### src/rtl/core_sequencer_if.sv
// ---------------------------------------------------------------------------
// core_sequencer_if
//   Bundles the sequencer's link to the datapath and the shared memory block.
//   master: the sequencer. It drives the memory, IR and register-file strobes
//           and receives decode/branch information from the datapath.
//   slave : the datapath/memory side.
//
//   imem_rd      seq -> mem   instruction fetch strobe
//   ir_load      seq -> dp    load instruction register from memory output
//   dmem_rd      seq -> mem   data read strobe
//   dmem_wren    seq -> mem   data write strobe
//   rf_wr_en     seq -> dp    register file write enable
//   rf_wr_sel    seq -> dp    writeback source (0 ALU, 1 mem, 2 pc+4, 3 imm_u)
//   opcode       dp  -> seq   decoded opcode of the held instruction
//   branch_taken dp  -> seq   branch-compare result
//   target       dp  -> seq   jal/jalr/branch target address
// ---------------------------------------------------------------------------
interface core_sequencer_if;
    logic        imem_rd;
    logic        ir_load;
    logic        dmem_rd;
    logic        dmem_wren;
    logic        rf_wr_en;
    logic [1:0]  rf_wr_sel;
    logic [6:0]  opcode;
    logic        branch_taken;
    logic [31:0] target;

    modport master (
        output imem_rd, ir_load, dmem_rd, dmem_wren, rf_wr_en, rf_wr_sel,
        input  opcode, branch_taken, target
    );

    modport slave (
        input  imem_rd, ir_load, dmem_rd, dmem_wren, rf_wr_en, rf_wr_sel,
        output opcode, branch_taken, target
    );
endinterface

### src/rtl/core_sequencer.sv
// ---------------------------------------------------------------------------
// core_sequencer
//   Multi-cycle control FSM for the RV32I core. Owns the PC and the
//   retired-instruction counter and steps each instruction through
//   FETCH -> DECODE -> EXECUTE -> (MEM) -> WRITEBACK.
//
//   clk      in   single clock, rising edge
//   reset    in   asynchronous active-high reset
//   run      in   execution enable (sampled in IDLE and at end of WRITEBACK)
//   bus      --   core_sequencer_if.master: strobes out, opcode/branch/target in
//   pc       out  current instruction address (registered)
//   state    out  FSM state encoding (registered)
//   halted   out  FSM is in HALT
//   illegal  out  sticky illegal-opcode flag (registered)
//   retired  out  completed instruction count (registered)
//
//   Strobes, rf_wr_sel and halted are decoded from the state register, the
//   wait counter and opcode only, so they carry no input-path glitches.
// ---------------------------------------------------------------------------
module core_sequencer #(
    parameter int unsigned IMEM_LATENCY = 1,
    parameter int unsigned DMEM_LATENCY = 1,
    parameter logic [31:0] RESET_PC     = 32'h0000_1000
) (
    input  logic             clk,
    input  logic             reset,
    input  logic             run,
    core_sequencer_if.master bus,
    output logic [31:0]      pc,
    output logic [2:0]       state,
    output logic             halted,
    output logic             illegal,
    output logic [31:0]      retired
);
    localparam int unsigned MAX_LAT = (IMEM_LATENCY > DMEM_LATENCY) ? IMEM_LATENCY : DMEM_LATENCY;
    localparam int unsigned CNT_W   = $clog2(MAX_LAT + 1);
    localparam logic [CNT_W-1:0] IMEM_LAST = CNT_W'(IMEM_LATENCY - 1);
    localparam logic [CNT_W-1:0] DMEM_LAST = CNT_W'(DMEM_LATENCY - 1);

    localparam logic [6:0] OP_LUI    = 7'b0110111;
    localparam logic [6:0] OP_AUIPC  = 7'b0010111;
    localparam logic [6:0] OP_JAL    = 7'b1101111;
    localparam logic [6:0] OP_JALR   = 7'b1100111;
    localparam logic [6:0] OP_BRANCH = 7'b1100011;
    localparam logic [6:0] OP_LOAD   = 7'b0000011;
    localparam logic [6:0] OP_STORE  = 7'b0100011;
    localparam logic [6:0] OP_IMM    = 7'b0010011;
    localparam logic [6:0] OP_OP     = 7'b0110011;
    localparam logic [6:0] OP_FENCE  = 7'b0001111;
    localparam logic [6:0] OP_SYSTEM = 7'b1110011;

    typedef enum logic [2:0] {
        S_IDLE      = 3'd0,
        S_FETCH     = 3'd1,
        S_DECODE    = 3'd2,
        S_EXECUTE   = 3'd3,
        S_MEM       = 3'd4,
        S_WRITEBACK = 3'd5,
        S_HALT      = 3'd6
    } state_t;

    state_t           st;
    logic [CNT_W-1:0] wait_cnt;

    logic       imem_rd_c;
    logic       ir_load_c;
    logic       dmem_rd_c;
    logic       dmem_wren_c;
    logic       rf_wr_en_c;
    logic [1:0] rf_wr_sel_c;
    logic       redirect;

    function automatic logic is_legal(input logic [6:0] op);
        case (op)
            OP_LUI, OP_AUIPC, OP_JAL, OP_JALR, OP_BRANCH,
            OP_LOAD, OP_STORE, OP_IMM, OP_OP, OP_FENCE: is_legal = 1'b1;
            default:                                     is_legal = 1'b0;
        endcase
    endfunction

    // Jumps always redirect; branches only when the compare says so.
    assign redirect = (bus.opcode == OP_JAL) || (bus.opcode == OP_JALR) ||
                      ((bus.opcode == OP_BRANCH) && bus.branch_taken);

    always_ff @(posedge clk or posedge reset) begin
        if (reset) begin
            st       <= S_IDLE;
            wait_cnt <= '0;
            pc       <= RESET_PC;
            retired  <= '0;
            illegal  <= 1'b0;
        end else begin
            // Counter clears on every state change; only the waiting
            // states override this with an increment.
            wait_cnt <= '0;
            case (st)
                S_IDLE: begin
                    if (run) st <= S_FETCH;
                end
                S_FETCH: begin
                    if (wait_cnt == IMEM_LAST) st <= S_DECODE;
                    else                       wait_cnt <= wait_cnt + CNT_W'(1);
                end
                S_DECODE: begin
                    if (bus.opcode == OP_SYSTEM) begin
                        st <= S_HALT;
                    end else if (!is_legal(bus.opcode)) begin
                        st      <= S_HALT;
                        illegal <= 1'b1;
                    end else begin
                        st <= S_EXECUTE;
                    end
                end
                S_EXECUTE: begin
                    if ((bus.opcode == OP_LOAD) || (bus.opcode == OP_STORE)) st <= S_MEM;
                    else                                                     st <= S_WRITEBACK;
                end
                S_MEM: begin
                    if (wait_cnt == DMEM_LAST) st <= S_WRITEBACK;
                    else                       wait_cnt <= wait_cnt + CNT_W'(1);
                end
                S_WRITEBACK: begin
                    pc      <= redirect ? (bus.target & ~32'h1) : pc + 32'd4;
                    retired <= retired + 32'd1;
                    st      <= run ? S_FETCH : S_IDLE;
                end
                S_HALT: begin
                    st <= S_HALT;
                end
                default: begin
                    st <= S_IDLE;
                end
            endcase
        end
    end

    always_comb begin
        imem_rd_c   = 1'b0;
        ir_load_c   = 1'b0;
        dmem_rd_c   = 1'b0;
        dmem_wren_c = 1'b0;
        rf_wr_en_c  = 1'b0;
        rf_wr_sel_c = 2'd0;
        case (st)
            S_FETCH: begin
                imem_rd_c = 1'b1;
                ir_load_c = (wait_cnt == IMEM_LAST);
            end
            S_MEM: begin
                dmem_rd_c   = (bus.opcode == OP_LOAD);
                // Store strobes only on the first MEM cycle so it is never
                // written twice on multi-cycle memories.
                dmem_wren_c = (bus.opcode == OP_STORE) && (wait_cnt == '0);
            end
            S_WRITEBACK: begin
                rf_wr_en_c = !((bus.opcode == OP_BRANCH) || (bus.opcode == OP_STORE) ||
                               (bus.opcode == OP_FENCE));
                if (bus.opcode == OP_LUI)                                   rf_wr_sel_c = 2'd3;
                else if ((bus.opcode == OP_JAL) || (bus.opcode == OP_JALR)) rf_wr_sel_c = 2'd2;
                else if (bus.opcode == OP_LOAD)                             rf_wr_sel_c = 2'd1;
                else                                                        rf_wr_sel_c = 2'd0;
            end
            default: ;
        endcase
    end

    assign bus.imem_rd   = imem_rd_c;
    assign bus.ir_load   = ir_load_c;
    assign bus.dmem_rd   = dmem_rd_c;
    assign bus.dmem_wren = dmem_wren_c;
    assign bus.rf_wr_en  = rf_wr_en_c;
    assign bus.rf_wr_sel = rf_wr_sel_c;
    assign halted        = (st == S_HALT);
    assign state         = st;

endmodule
### src/flat_wrapper.sv
// flat-port wrapper written by rule: the top's interface ports become plain ports
module core_sequencer_flat 
#(
    parameter int unsigned IMEM_LATENCY = 1,
    parameter int unsigned DMEM_LATENCY = 1,
    parameter logic [31:0] RESET_PC     = 32'h0000_1000
)
  (clk, reset, run, pc, state, halted, illegal, retired, bus_imem_rd, bus_ir_load, bus_dmem_rd, bus_dmem_wren, bus_rf_wr_en, bus_rf_wr_sel, bus_opcode, bus_branch_taken, bus_target);
  core_sequencer_if bus_i ();
  input  logic clk;
  input  logic reset;
  input  logic run;
  output logic [31:0] pc;
  output logic [2:0] state;
  output logic halted;
  output logic illegal;
  output logic [31:0] retired;
  output wire logic [$bits(bus_i.imem_rd)-1:0] bus_imem_rd;
  output wire logic [$bits(bus_i.ir_load)-1:0] bus_ir_load;
  output wire logic [$bits(bus_i.dmem_rd)-1:0] bus_dmem_rd;
  output wire logic [$bits(bus_i.dmem_wren)-1:0] bus_dmem_wren;
  output wire logic [$bits(bus_i.rf_wr_en)-1:0] bus_rf_wr_en;
  output wire logic [$bits(bus_i.rf_wr_sel)-1:0] bus_rf_wr_sel;
  input wire logic [$bits(bus_i.opcode)-1:0] bus_opcode;
  input wire logic [$bits(bus_i.branch_taken)-1:0] bus_branch_taken;
  input wire logic [$bits(bus_i.target)-1:0] bus_target;
  assign bus_imem_rd = bus_i.imem_rd;
  assign bus_ir_load = bus_i.ir_load;
  assign bus_dmem_rd = bus_i.dmem_rd;
  assign bus_dmem_wren = bus_i.dmem_wren;
  assign bus_rf_wr_en = bus_i.rf_wr_en;
  assign bus_rf_wr_sel = bus_i.rf_wr_sel;
  assign bus_i.opcode = bus_opcode;
  assign bus_i.branch_taken = bus_branch_taken;
  assign bus_i.target = bus_target;
  core_sequencer #(.IMEM_LATENCY(IMEM_LATENCY), .DMEM_LATENCY(DMEM_LATENCY), .RESET_PC(RESET_PC)) u_core (.clk(clk), .reset(reset), .run(run), .bus(bus_i), .pc(pc), .state(state), .halted(halted), .illegal(illegal), .retired(retired));
endmodule
### config.mk
export PLATFORM = asap7
export DESIGN_NAME = core_sequencer_flat
export DESIGN_NICKNAME = d
export VERILOG_FILES = /design/src/rtl/core_sequencer_if.sv /design/src/rtl/core_sequencer.sv /design/src/flat_wrapper.sv
export SDC_FILE = /design/constraint.sdc
export NUM_CORES = 1
export LEC_CHECK = 0
export BUFFER_PORTS_ARGS = -buffer_cell BUFx4_ASAP7_75t_R
export CORE_AREA = 2 2 16.2 16.4
export CORNER = WC
export DETAILED_ROUTE_END_ITERATION = 7
export DIE_AREA = 0 0 18.2 18.4
export PLACE_DENSITY = 0.54
export REMOVE_ABC_BUFFERS = 1
export SLEW_MARGIN = 20
export SYNTH_ARGS = -nofsm -noshare
export SYNTH_HDL_FRONTEND = slang
export SYNTH_SLANG_ARGS = --single-unit
### constraint.sdc
# times in ps, capacitances in fF
create_clock -name clk -period 1530 [get_ports clk]
set_input_delay 306 -clock clk [delete_from_list [all_inputs] [get_ports clk]]
set_output_delay 306 -clock clk [all_outputs]
set_load 10 [all_outputs]
### After elaboration in Yosys (flattened, before gate mapping)

Index checks and enable logic that the tools add are counted.

* output and inout bits: 76
* bits in registers: 69

* bitwise gates (word level): 3
* add/subtract/negate cells: 3
* reduce and logical (&&, ||, !) cells: 13
* mux-type cells: 23
* eq/ne operators: 20

Operators by type and width (number)
* 32-bit by 1-bit adder with 32-bit output, second input constant: 1
* 32-bit by 3-bit adder with 32-bit output, second input constant: 1
* 32-bit 2-to-1 mux: 1
* 7-bit equality test, second input constant: 4
* 7-bit by 6-bit equality test with 1-bit output, second input constant: 3
* 3-bit case mux with 7 select lines: 1
* 3-bit 2-to-1 mux: 5
* 7-bit by 5-bit equality test with 1-bit output, second input constant: 2
* 1-bit 2-to-1 mux: 13
* 10-bit OR reduction: 1
* 3-bit equality test, second input constant: 3
* 7-bit by 2-bit equality test with 1-bit output, second input constant: 1
* 7-bit by 4-bit equality test with 1-bit output, second input constant: 1
* 3-bit by 2-bit equality test with 1-bit output, second input constant: 2
* 2-bit 2-to-1 mux: 3
* 2-bit inequality test, second input constant: 3
* 3-bit AND reduction: 2
* 1-bit logical OR: 5
* 3-bit by 1-bit equality test with 1-bit output, second input constant: 1
* 3-bit zero test: 1
* 1-bit inverter: 3
* 1-bit logical AND: 2
* 2-bit OR reduction: 1
* 1-bit adder, second input constant: 1
* 1-bit zero test: 1

### Longest topological paths before layout

Gate-level depths: netlist (run 1).

* depth in word-level cells: 8
* depth in mapped cells: 9
* depth with buffers taken out: 6

### Worst setup path after synthesis (run 1)

No wires, ideal clock.

* path type: input port to output port
* start: in bus_opcode[1]
* end: out bus_dmem_rd
* arrival time: 561.8 ps
* data required time: 1224.0 ps
* stages: 5
* path slack: 662.2 ps
* path through: NAND2x1 > OR3x1 > OR3x1 > INVx1 > AND4x1

* cells in the longest elaborated chain, start to end: 2

RTL lines
* from (decl): RTL line flat_wrapper.sv:24 `input wire logic [$bits(bus_i.opcode)-1:0] bus_opcode;`
* 7-bit by 2-bit equality test with 1-bit output: RTL line core_sequencer.sv:150 `dmem_rd_c = (bus.opcode == OP_LOAD);`
* 1-bit 2-to-1 mux: RTL line core_sequencer.sv:144 `case (st)`
* to (decl): RTL line flat_wrapper.sv:20 `output wire logic [$bits(bus_i.dmem_rd)-1:0] bus_dmem_rd;`

No other way between the ends.

### Worst setup path after layout (run 1)

Same ends and word-level chain as after synthesis.

==> results of run 1 <==
## report_power, final
part / internal (uW) / switching, uW / leakage [uW]
Sequential: 39.8 / 8.90 / 0.146
Clock: 15.4 / 15.5 / 0.0326
Combinational: 28.1 / 49.7 / 0.782
Total: 83.3 / 74.0 / 0.961
## path summary, 6_finish.rpt
| kind | slack (ps) | end | depth (start not counted) |
|---|---|---|---|
| setup / recovery | 626 | bus_dmem_rd | 7 |
| hold / removal | 81 | u_core.illegal$_DFFE_PP0P_ | 1 |
| setup reg to reg | 907 | u_core.pc[24]$_DFFE_PP0P_ | 6 |
| hold reg to reg | 81 | u_core.illegal$_DFFE_PP0P_ | 1 |
| max in group asynchronous | 1020 | u_core.pc[12]$_DFFE_PP1P_ | 5 |
| min in group asynchronous | 256 | u_core.pc[31]$_DFFE_PP0P_ | 2 |
## cell usage after synthesis, types with 2 or more instances
cell type | number | area (sq um)
AO221x1 | 2 | 0.292
AND2x2 | 13 | 1.14
AND3x1 | 10 | 0.875
OR2x2 | 7 | 0.612
DFFASRHQNx1 | 67 | 25.4
NOR3x1 | 2 | 0.321
NAND2x1 | 16 | 1.40
OR5x1 | 12 | 1.40
OAI21x1 | 12 | 1.40
AO21x1 | 35 | 3.06
AND4x1 | 4 | 0.408
AOI21x1 | 7 | 0.816
OA211x2 | 10 | 1.17
AOI22x1 | 3 | 0.437
BUFx2 | 26 | 1.90
INVx1 | 87 | 3.81
OR4x1 | 19 | 1.94
OR4x2 | 2 | 0.233
AO22x1 | 6 | 0.787
OR3x1 | 38 | 3.32
AO32x1 | 10 | 1.17
NOR2x1 | 10 | 0.875
OA21x2 | 10 | 1.02
XNOR2x2 | 27 | 4.33
## logic make-up after synthesis
family	count (synthesis)	share of synthesized area
compound gates	98	0.178
flops	67	0.427
simple gates	135	0.214
xor+xnor	27	0.0727
buf+inv	117	0.105
fa+ha+maj	1	0.00220
other cells	2	0.00147
## worst max-delay path: cells and delay by family
kind,cells,cell delay [ps]
buffers and inverters,3,102
AND/OR/NAND/NOR,4,188
## state kept, by name (all words and copies together) (netlist names)
name,count
u_core.pc,31
u_core.state,3
u_core.illegal,1
u_core.retired,32
## metrics by stage
stage | hold slack (ps) | cells
finish | 80.9 | 727
global route | 85.2 | 727
global placement | 81.4 | 709
detailed placement | 81.8 | 709
floorplan | 77.7 | 484
CTS | 81.6 | 725
## layer usage
| layer | part of all wire | track usage |
|---|---|---|
| M2 | 0.39 | 0.117 |
| M3 | 0.46 | 0.102 |
| M4 | 0.11 | 0.0269 |
| M5 | 0.046 | 0.0185 |
| M6 | 0 | 0 |
| M7 | 0 | 0 |
## layout make-up
| class | count | area share |
|---|---|---|
| well taps | 104 | 0.0391 |
| clock buffers | 12 | 0.0194 |
| tie cells | 68 | 0.0384 |
| clock inverters | 4 | 0.00470 |
| multi-input cells | 261 | 0.359 |
| repair buffers | 123 | 0.162 |
| inverters | 88 | 0.0502 |
| flip-flops and latches | 67 | 0.328 |
## placed cells by master, fill, tap and decap left out, drive strengths merged, types with 10 or more instances in the layout
| master | instances |
|---|---|
| AND3 | 10 |
| DFFASRHQN | 67 |
| XNOR2 | 27 |
| BUF | 135 |
| OAI21 | 12 |
| OR3 | 39 |
| INV | 92 |
| NAND2 | 16 |
| OR4 | 21 |
| AO21 | 35 |
| OA21 | 10 |
| TIEHI | 67 |
| AO32 | 10 |
| OA211 | 10 |
| NOR2 | 10 |
| AND2 | 13 |
| OR5 | 13 |
==> impl_metrics.csv, run 1 <==
group,metric,value,unit
yosys,syn_area_per_cell,0.133,sq um
placement,post_dp_cell_area,75.3,sq um
placement,portBuffers,116,
clocking,cts_setup_buffers,0,
cells_and_area,drive_above_1_share,0.345,
timing,fin_ws,626,ps
cells_and_area,stdcell_area,77.5,sq um
timing,timing.final.crit_share,0.591,
timing,maxSlewViolCount,0,
placement,gp_congestion,0.532,
timing,rsz0062_at_grt,"no",
global_route,grt_overflow,0,
cells_and_area,seqCellArea,25.4,sq um
yosys,synth_flop_cell,"DFFASRHQNx1",
worst_setup_path,startpoint_type,"input pin",
timing,worstMarginPinSlew,233,ps
global_route,grt_pass1_wl,2.32,mm
timing,fmax,1.11,GHz
clocking,cts-buffers-inserted,9,
clocking,ctsHoldBuffers,0,
worst_setup_path,critical-path-slowest-cell,"OR3x1",
cells_and_area,utilization,0.390,
worst_setup_path,worst-path-max-fanout,5,
worst_setup_path,crit_path_cell_trace,"BUFx4 -> NAND2x1 -> OR3x1 -> OR3x1 -> INVx1 -> AND4x1 -> BUFx4",
status,status,"completed",
worst_setup_path,cpPeakStageDelay,59,ps
clocking,clk_pin_slew_worst_paths,37,ps
yosys,syn-cell-area,59.5,sq um
floorplanning,die_w,18.2,microns
cells_and_area,n_antenna_cell,0,
yosys,synth_seq_cells,67,
global_route,grt_pass1_vias,4386,
pwr,leakagePower,0.961,uW
floorplanning,ioPinCount,119,
detailed_routing,viasPerCell,6.43,
cells_and_area,multi_input_area,27.8,sq um
run,maxCapViolCount,0,
detailed_routing,routed_wl,1.48,mm
yosys,synth_cells,447,
timing,setup_tns,0,ps
floorplanning,die_h,18.4,microns
placement,pre_cts_ws,629,ps
yosys,yosysSeqAreaShare,0.427,
cells_and_area,areaGrowthSynthToFinish,30.2,%
floorplanning,die_area,335,sq um
yosys,yosysWarnings,1,
detailed_routing,drt_pre_antenna_iters,3,
floorplanning,core_area,199,sq um
timing,finalClockSkew,7.17,ps
worst_setup_path,worstPathRequired,1224,ps
pwr,finalPower,158,uW
floorplanning,initial_core_util,0.300,
hold_path,hold_start,"u_core.illegal$_DFFE_PP0P_",
global_route,grt_max_degree,36,
detailed_routing,dr_total_vias,4674,
detailed_routing,ant_nets,0,
clocking,clk_latency,94,ps
timing,period_needed,904,ps
timing,setup_viol,0,
global_route,grtUsageTotal,0.0537,
worst_setup_path,cp-startpoint,"bus_opcode[1]",
hold_path,hold_path_class,"register to register",
cells_and_area,nets,661,
detailed_routing,wl_per_cell,2.04,microns
timing,maxSlewHeadroom,0.272,
detailed_routing,m3_length,684,microns
worst_setup_path,reg2reg_from,"u_core.pc[2]$_DFFE_PP0P_",
pwr,power_density,2040,nW/um^2
timing,hold_viol_final,0,
detailed_routing,wl_m4,158,microns
detailed_routing,drc,0,
clocking,ctsLongestPathBuffers,2,
clocking,ctsResizeCount,0,
pwr,ir_drop,0.559,mV
floorplanning,rows,52,
cells_and_area,fillCellCount,1021,
clocking,cts_max_level,3,
placement,place_hpwl,1.14,mm
worst_setup_path,endpoint_kind,"output port",
worst_setup_path,crit_type,"input pin to output port",
yosys,ys_async_sr_fraction,1.00,
worst_setup_path,worstPathArrival,598,ps
clocking,clkSinkCount,67,
clocking,root_buffer,"BUFx4",
clocking,cts_tree,"built",
detailed_routing,drt-initial-drc-count,75,
detailed_routing,wl_m2,572,microns
yosys,netlist-cell-type-count,36,
Power figures use the tool's default switching activity.
==> inputs of run 2 (changes only) <==
Clock period 1530 ps to 870 ps, I/O delays scaled along.
==> run 2 against run 1 <==
- cell count grew 0.28%
- final area grew 0.58%
- die area is the same
- largest cell class unchanged
- highest routed layer unchanged
- combinational power grew 76%
==> impl_metrics.csv, run 2 (synthesized netlist as in run 1, its figures left out) <==
group,metric,value,unit
clocking,clk_latency,94,ps
cells_and_area,fin_cells,729,
clocking,ctsResizeCount,0,
hold_path,hold_path_class,"register to register",
clocking,root_buffer,"BUFx4",
cells_and_area,regMostFlops,"u_core.retired",
clocking,clk_pin_slew_worst_paths,38,ps
detailed_routing,wl_m2,580,microns
detailed_routing,ant_nets,0,
timing,maxSlewViolCount,0,
timing,fmax,1.37,GHz
cells_and_area,fillCellCount,987,
detailed_routing,wl_m4,156,microns
timing,setup_viol,0,
worst_setup_path,worst-path-max-fanout,17,
timing,setup_tns,0,ps
global_route,grt_overflow,0,
detailed_routing,dr_total_vias,4685,
placement,gp_congestion,0.535,
timing,finalClockSkew,7.40,ps
placement,place_hpwl,1.16,mm
cells_and_area,mostFrequentLayoutCells,"BUFx4, INVx1, DFFASRHQNx1, TIEHIx1, OR3x1",
placement,portBuffers,116,
status,status,"completed",
run,maxCapViolCount,0,
global_route,grt_pass1_vias,4338,
timing,maxSlewHeadroom,0.363,
floorplanning,initial_core_util,0.300,
worst_setup_path,crit_buf_inv,2,
cells_and_area,largest_reg_flops,32,
clocking,cts-buffers-inserted,9,
timing,rsz0062_at_grt,"no",
cells_and_area,areaGrowthSynthToFinish,30.9,%
pwr,power_density,3570,nW/um^2
detailed_routing,drt-initial-drc-count,110,
worst_setup_path,critical-path-slowest-cell,"DFFASRHQNx1",
clocking,ctsLongestPathBuffers,2,
global_route,grt_max_degree,48,
timing,period_needed,727,ps
floorplanning,die_w,18.2,microns
detailed_routing,drc,0,
detailed_routing,routed_wl,1.51,mm
placement,dp_cells,711,
detailed_routing,viasPerCell,6.43,
timing,hold_slack,81.3,ps
clocking,clkSinkCount,67,
floorplanning,rows,52,
cells_and_area,layout_commonest_cell,"BUFx4",
clocking,ctsHoldBuffers,0,
worst_setup_path,cpPeakStageDelay,127,ps
clocking,cts_max_level,3,
detailed_routing,wl_per_cell,2.07,microns
floorplanning,core_area,199,sq um
worst_setup_path,endpoint_kind,"output port",
pwr,finalPower,279,uW
cells_and_area,drive_above_1_share,0.347,
worst_setup_path,worstPathRequired,696,ps
worst_setup_path,crit_type,"register to output port",
floorplanning,ioPinCount,119,
detailed_routing,m3_length,707,microns
clocking,cts_setup_buffers,0,
worst_setup_path,worstPathArrival,553,ps
floorplanning,die_h,18.4,microns
placement,post_dp_cell_area,75.6,sq um
timing,worstMarginPinSlew,204,ps
floorplanning,die_area,335,sq um
global_route,grt_pass1_wl,2.30,mm
pwr,leakagePower,0.977,uW
detailed_routing,drt_pre_antenna_iters,3,
worst_setup_path,startpoint_type,"register",
worst_setup_path,crit_path_cell_trace,"INVx2 -> OR3x1 -> NOR2x1 -> OA211x2 -> BUFx4",
timing,hold_viol_final,0,
global_route,grtUsageTotal,0.0532,
cells_and_area,stdcell_area,78.0,sq um
detailed_routing,highest_layer,"M5",
clocking,cts_tree,"built",
timing,timing.final.crit_share,0.836,
pwr,ir_drop,1.11,mV
worst_setup_path,cpLargestDelayFamily,"simple AND/OR/NAND/NOR gates",
cells_and_area,nets,663,
cells_and_area,n_antenna_cell,0,
## run 2: cell types whose count changed in the layout (fill, tap and decap cells not counted), sizes merged
cell | previous run | this run
BUF | 135 | 137
## run 2: power by group
group	switching (uW)	internal, uW
sequential	15.5	70.0
combinational	87.7	49.6
clock	27.8	27.1
## run 2: metrics by stage
step	util	setup WS, ps
global placement	0.379	234
CTS	0.390	136
global route	0.393	111
floorplan	-	147
finish	0.393	143
detailed placement	0.381	233
## run 2: area by class of cell
class / instances / area [sq um] / share of cell area
clock buffers: 12 / 1.50 / 0.0193
clock inverters: 4 / 0.365 / 0.00467
inverters: 88 / 3.89 / 0.0499
multi-input cells: 261 / 27.8 / 0.357
flip-flops and latches: 67 / 25.4 / 0.326
well taps: 104 / 3.03 / 0.0389
tie cells: 68 / 2.97 / 0.0381
repair buffers: 125 / 13.0 / 0.167
## run 2: metal layers
| layer | GRT usage | vias to the layer above |
|---|---|---|
| M1 | - | 1788 |
| M2 | 0.112 | 2556 |
| M3 | 0.104 | 273 |
| M4 | 0.0302 | 68 |
| M5 | 0.0152 | 0 |
| M6 | 0 | 0 |
| M7 | 0 | - |
## run 2: worst paths after layout
path | from | to | slack, ps | cells past startpoint
min | u_core.illegal$_DFFE_PP0P_ | u_core.illegal$_DFFE_PP0P_ | 81 | 1
min in group asynchronous | reset | u_core.pc[30]$_DFFE_PP0P_ | 99 | 2
max in group asynchronous | reset | u_core.retired[26]$_DFFE_PP0P_ | 564 | 5
max | u_core.state[1]$_DFFE_PP0P_ | bus_rf_wr_sel[0] | 143 | 5
min reg2reg | u_core.illegal$_DFFE_PP0P_ | u_core.illegal$_DFFE_PP0P_ | 81 | 1
max reg2reg | u_core.pc[2]$_DFFE_PP0P_ | u_core.pc[24]$_DFFE_PP0P_ | 254 | 6
==> inputs of run 3 (changes only) <==
Settings changed: ABC_AREA set to 1, CORE_AREA 2 2 16.2 16.4 to 2 2 17.9 18.1, DIE_AREA 0 0 18.2 18.4 to 0 0 19.9 20.1, PLACE_DENSITY 0.54 to 0.53.
Clock period 870 ps to 680 ps, I/O delays scaled along.
==> run 3 against run 2 <==
- cell count is 21% higher
- sequential share of layout area is 5.3 points lower
- synthesized cell count is 29% higher
- die area is 19% higher
- setup slack worse by 85 ps
- first-iteration DRC count is 18% lower
- critical path depth is 1 higher
==> impl_metrics.csv, run 3 <==
group,metric,value,unit
yosys,synth_seq_cells,67,
global_route,grtUsageTotal,0.0550,
global_route,grt_pass1_wl,2.80,mm
global_route,use_m3,0.111,
timing,setup_viol,0,
worst_setup_path,cpLargestDelayFamily,"buffers and inverters",
worst_setup_path,critical-path-slowest-cell,"DFFASRHQNx1",
timing,timing.final.crit_share,0.916,
floorplanning,die_w,19.9,microns
floorplanning,core_area,252,sq um
cells_and_area,nets,802,
clocking,clk_pin_slew_worst_paths,37,ps
yosys,syn-cell-area,74.5,sq um
detailed_routing,dr_total_vias,5403,
timing,period_needed,623,ps
yosys,synth.top_cells.by_area,"DFFASRHQNx1, NOR2x1, NAND2x1, OAI21x1, AND2x2",
yosys,synth_most_common_cell,"INVx1",
worst_setup_path,worst-path-max-fanout,46,
yosys,yosysSeqAreaShare,0.341,
yosys,synth_cells,577,
worst_setup_path,cpPeakStageDelay,120,ps
floorplanning,initial_core_util,0.296,
timing,worstMarginPinSlew,202,ps
global_route,grt.busiest_layer,"M2",
yosys,ys_async_sr_fraction,1.00,
yosys,synth_flop_cell,"DFFASRHQNx1",
worst_setup_path,worstPathArrival,487,ps
global_route,grt_overflow,0,
yosys,netlist-cell-type-count,38,
cells_and_area,utilization,0.369,
timing,setup_tns,0,ps
hold_path,hold_path_depth,3,
worst_setup_path,r2r_slack,152,ps
cells_and_area,mostFrequentLayoutCells,"BUFx4, INVx1, NOR2x1",
worst_setup_path,ff2ff_path_depth,8,
status,status,"completed",
worst_setup_path,crit_buf_inv,3,
timing,fmax,1.61,GHz
timing,hold_viol_final,0,
pwr,ir_drop,2.35,mV
cells_and_area,areaGrowthSynthToFinish,24.9,%
detailed_routing,ant_nets,0,
floorplanning,ioPinCount,119,
worst_setup_path,crit_type,"register to output port",
worst_setup_path,reg2reg_from,"u_core.state[1]$_DFFE_PP0P_",
timing,fin_ws,57.3,ps
run,maxCapViolCount,0,
timing,rsz0062_at_grt,"no",
worst_setup_path,startpoint_type,"register",
placement,gp_congestion,0.539,
global_route,grt_use_m2,0.118,
floorplanning,die_area,400,sq um
floorplanning,rows,59,
detailed_routing,drc,0,
cells_and_area,n_antenna_cell,0,
clocking,ctsLongestPathBuffers,2,
global_route,m4_usage,0.0211,
yosys,synth_area_leader_cell,"DFFASRHQNx1",
clocking,ctsHoldBuffers,0,
worst_setup_path,endpoint_kind,"output port",
clocking,cts_tree,"built",
clocking,clkSinkCount,67,
hold_path,hold_start,"bus_target[26]",
pwr,power_density,4710,nW/um^2
yosys,syn_area_per_cell,0.129,sq um
clocking,cts_setup_buffers,0,
timing,maxSlewViolCount,0,
global_route,grt_max_degree,47,
worst_setup_path,worstPathRequired,544,ps
worst_setup_path,crit_path_cell_trace,"INVx4 -> NOR2x2 -> NAND2x2 -> BUFx5 -> AOI21x1 -> BUFx4",
global_route,grt_pass1_vias,5138,
yosys,synthTopCellsByCount,"INVx1, NOR2x1, DFFASRHQNx1",
hold_path,worstHoldEndpoint,"u_core.pc[26]$_DFFE_PP0P_",
placement,portBuffers,116,
detailed_routing,viasPerCell,6.13,
placement,place_hpwl,1.43,mm
detailed_routing,routed_wl,1.80,mm
cells_and_area,fillCellCount,1362,
cells_and_area,largest_reg_flops,32,
clocking,cts-buffers-inserted,9,
clocking,root_buffer,"BUFx4",
hold_path,hold_path_class,"input pin to register",
placement,pre_cts_ws,120,ps
detailed_routing,drt_pre_antenna_iters,2,
yosys,yosysTopAreaCellShare,0.341,
detailed_routing,drt-initial-drc-count,90,
clocking,clk_latency,94,ps
clocking,cts_max_level,3,
yosys,yosysWarnings,1,
detailed_routing,wl_per_cell,2.05,microns
worst_setup_path,r2r_end,"u_core.retired[25]$_DFFE_PP0P_",
cells_and_area,layout_commonest_cell,"BUFx4",
cells_and_area,drive_above_1_share,0.322,
cells_and_area,regMostFlops,"u_core.retired",
pwr,leakagePower,1.12,uW
timing,maxSlewHeadroom,0.369,
floorplanning,die_h,20.1,microns
clocking,ctsResizeCount,0,
timing,finalClockSkew,7.75,ps
run 3: changes by cell type in the layout (fill, tap and decap cells not counted), sizes merged, moves of 27 or more:
cell | previous run | this run
NOR2 | 10 | 74
OR3 | 39 | 3
AND2 | 13 | 45
NAND2 | 16 | 73
OAI21 | 12 | 46
XNOR2 | 27 | 0
run 3: logic make-up after synthesis:
logic type	synth area share
simple gates	0.354
compound gates	0.172
buf+inv	0.0804
flops	0.341
xor+xnor	0.0520
other cells	0.00117
run 3: how the worst max path moves through the flow:
stage,from,endpoint,slack [ps],cells after the start
after floorplan,u_core.state[1]$_DFFE_PP0P_,bus_rf_wr_en,-13,5
final,u_core.state[1]$_DFFE_PP0P_,bus_rf_wr_sel[1],57,6
after global placement,bus_opcode[4],u_core.pc[27]$_DFFE_PP0P_,118,9
after global routing,u_core.state[1]$_DFFE_PP0P_,bus_rf_wr_sel[1],27,6
after CTS,u_core.state[1]$_DFFE_PP0P_,bus_rf_wr_sel[1],48,6
after detailed placement,bus_opcode[2],u_core.pc[27]$_DFFE_PP0P_,120,9
run 3: cell type report:
| class | count | area, sq um | area share |
|---|---|---|---|
| multi-input cells | 400 | 43.1 | 0.463 |
| flip-flops and latches | 67 | 25.4 | 0.273 |
| repair buffers | 119 | 12.1 | 0.130 |
| inverters | 94 | 4.39 | 0.0471 |
| well taps | 118 | 3.44 | 0.0370 |
| tie cells | 68 | 2.97 | 0.0319 |
| clock buffers | 13 | 1.47 | 0.0158 |
| clock inverters | 3 | 0.233 | 0.00251 |
run 3: metal layers:
| layer | part of all wire | routed length [microns] |
|---|---|---|
| M2 | 0.39 | 703 |
| M3 | 0.48 | 873 |
| M4 | 0.080 | 145 |
| M5 | 0.045 | 81 |
| M6 | 0 | 0 |
| M7 | 0 | 0 |
run 3: stage by stage:
stage,cells,area (sq um),hold slack (ps),total power [uW]
CTS,882,93.1,73.0,445
global route,882,93.1,69.1,457
floorplan,629,75.8,86.8,316
finish,882,93.1,77.2,439
global placement,866,91.4,91.5,377
detailed placement,866,91.4,90.3,378
run 3: tightest hold or removal path, delay by kind of cell:
family | cells | cell delay (ps)
compound gates | 2 | 28
buf+inv | 1 | 35
run 3: power by group:
part           internal, uW  total (uW)  switching (uW)
clock                  32.0        66.4            34.5
combinational          87.8         256             167
sequential             93.3         116            22.9
total                   213         439             225
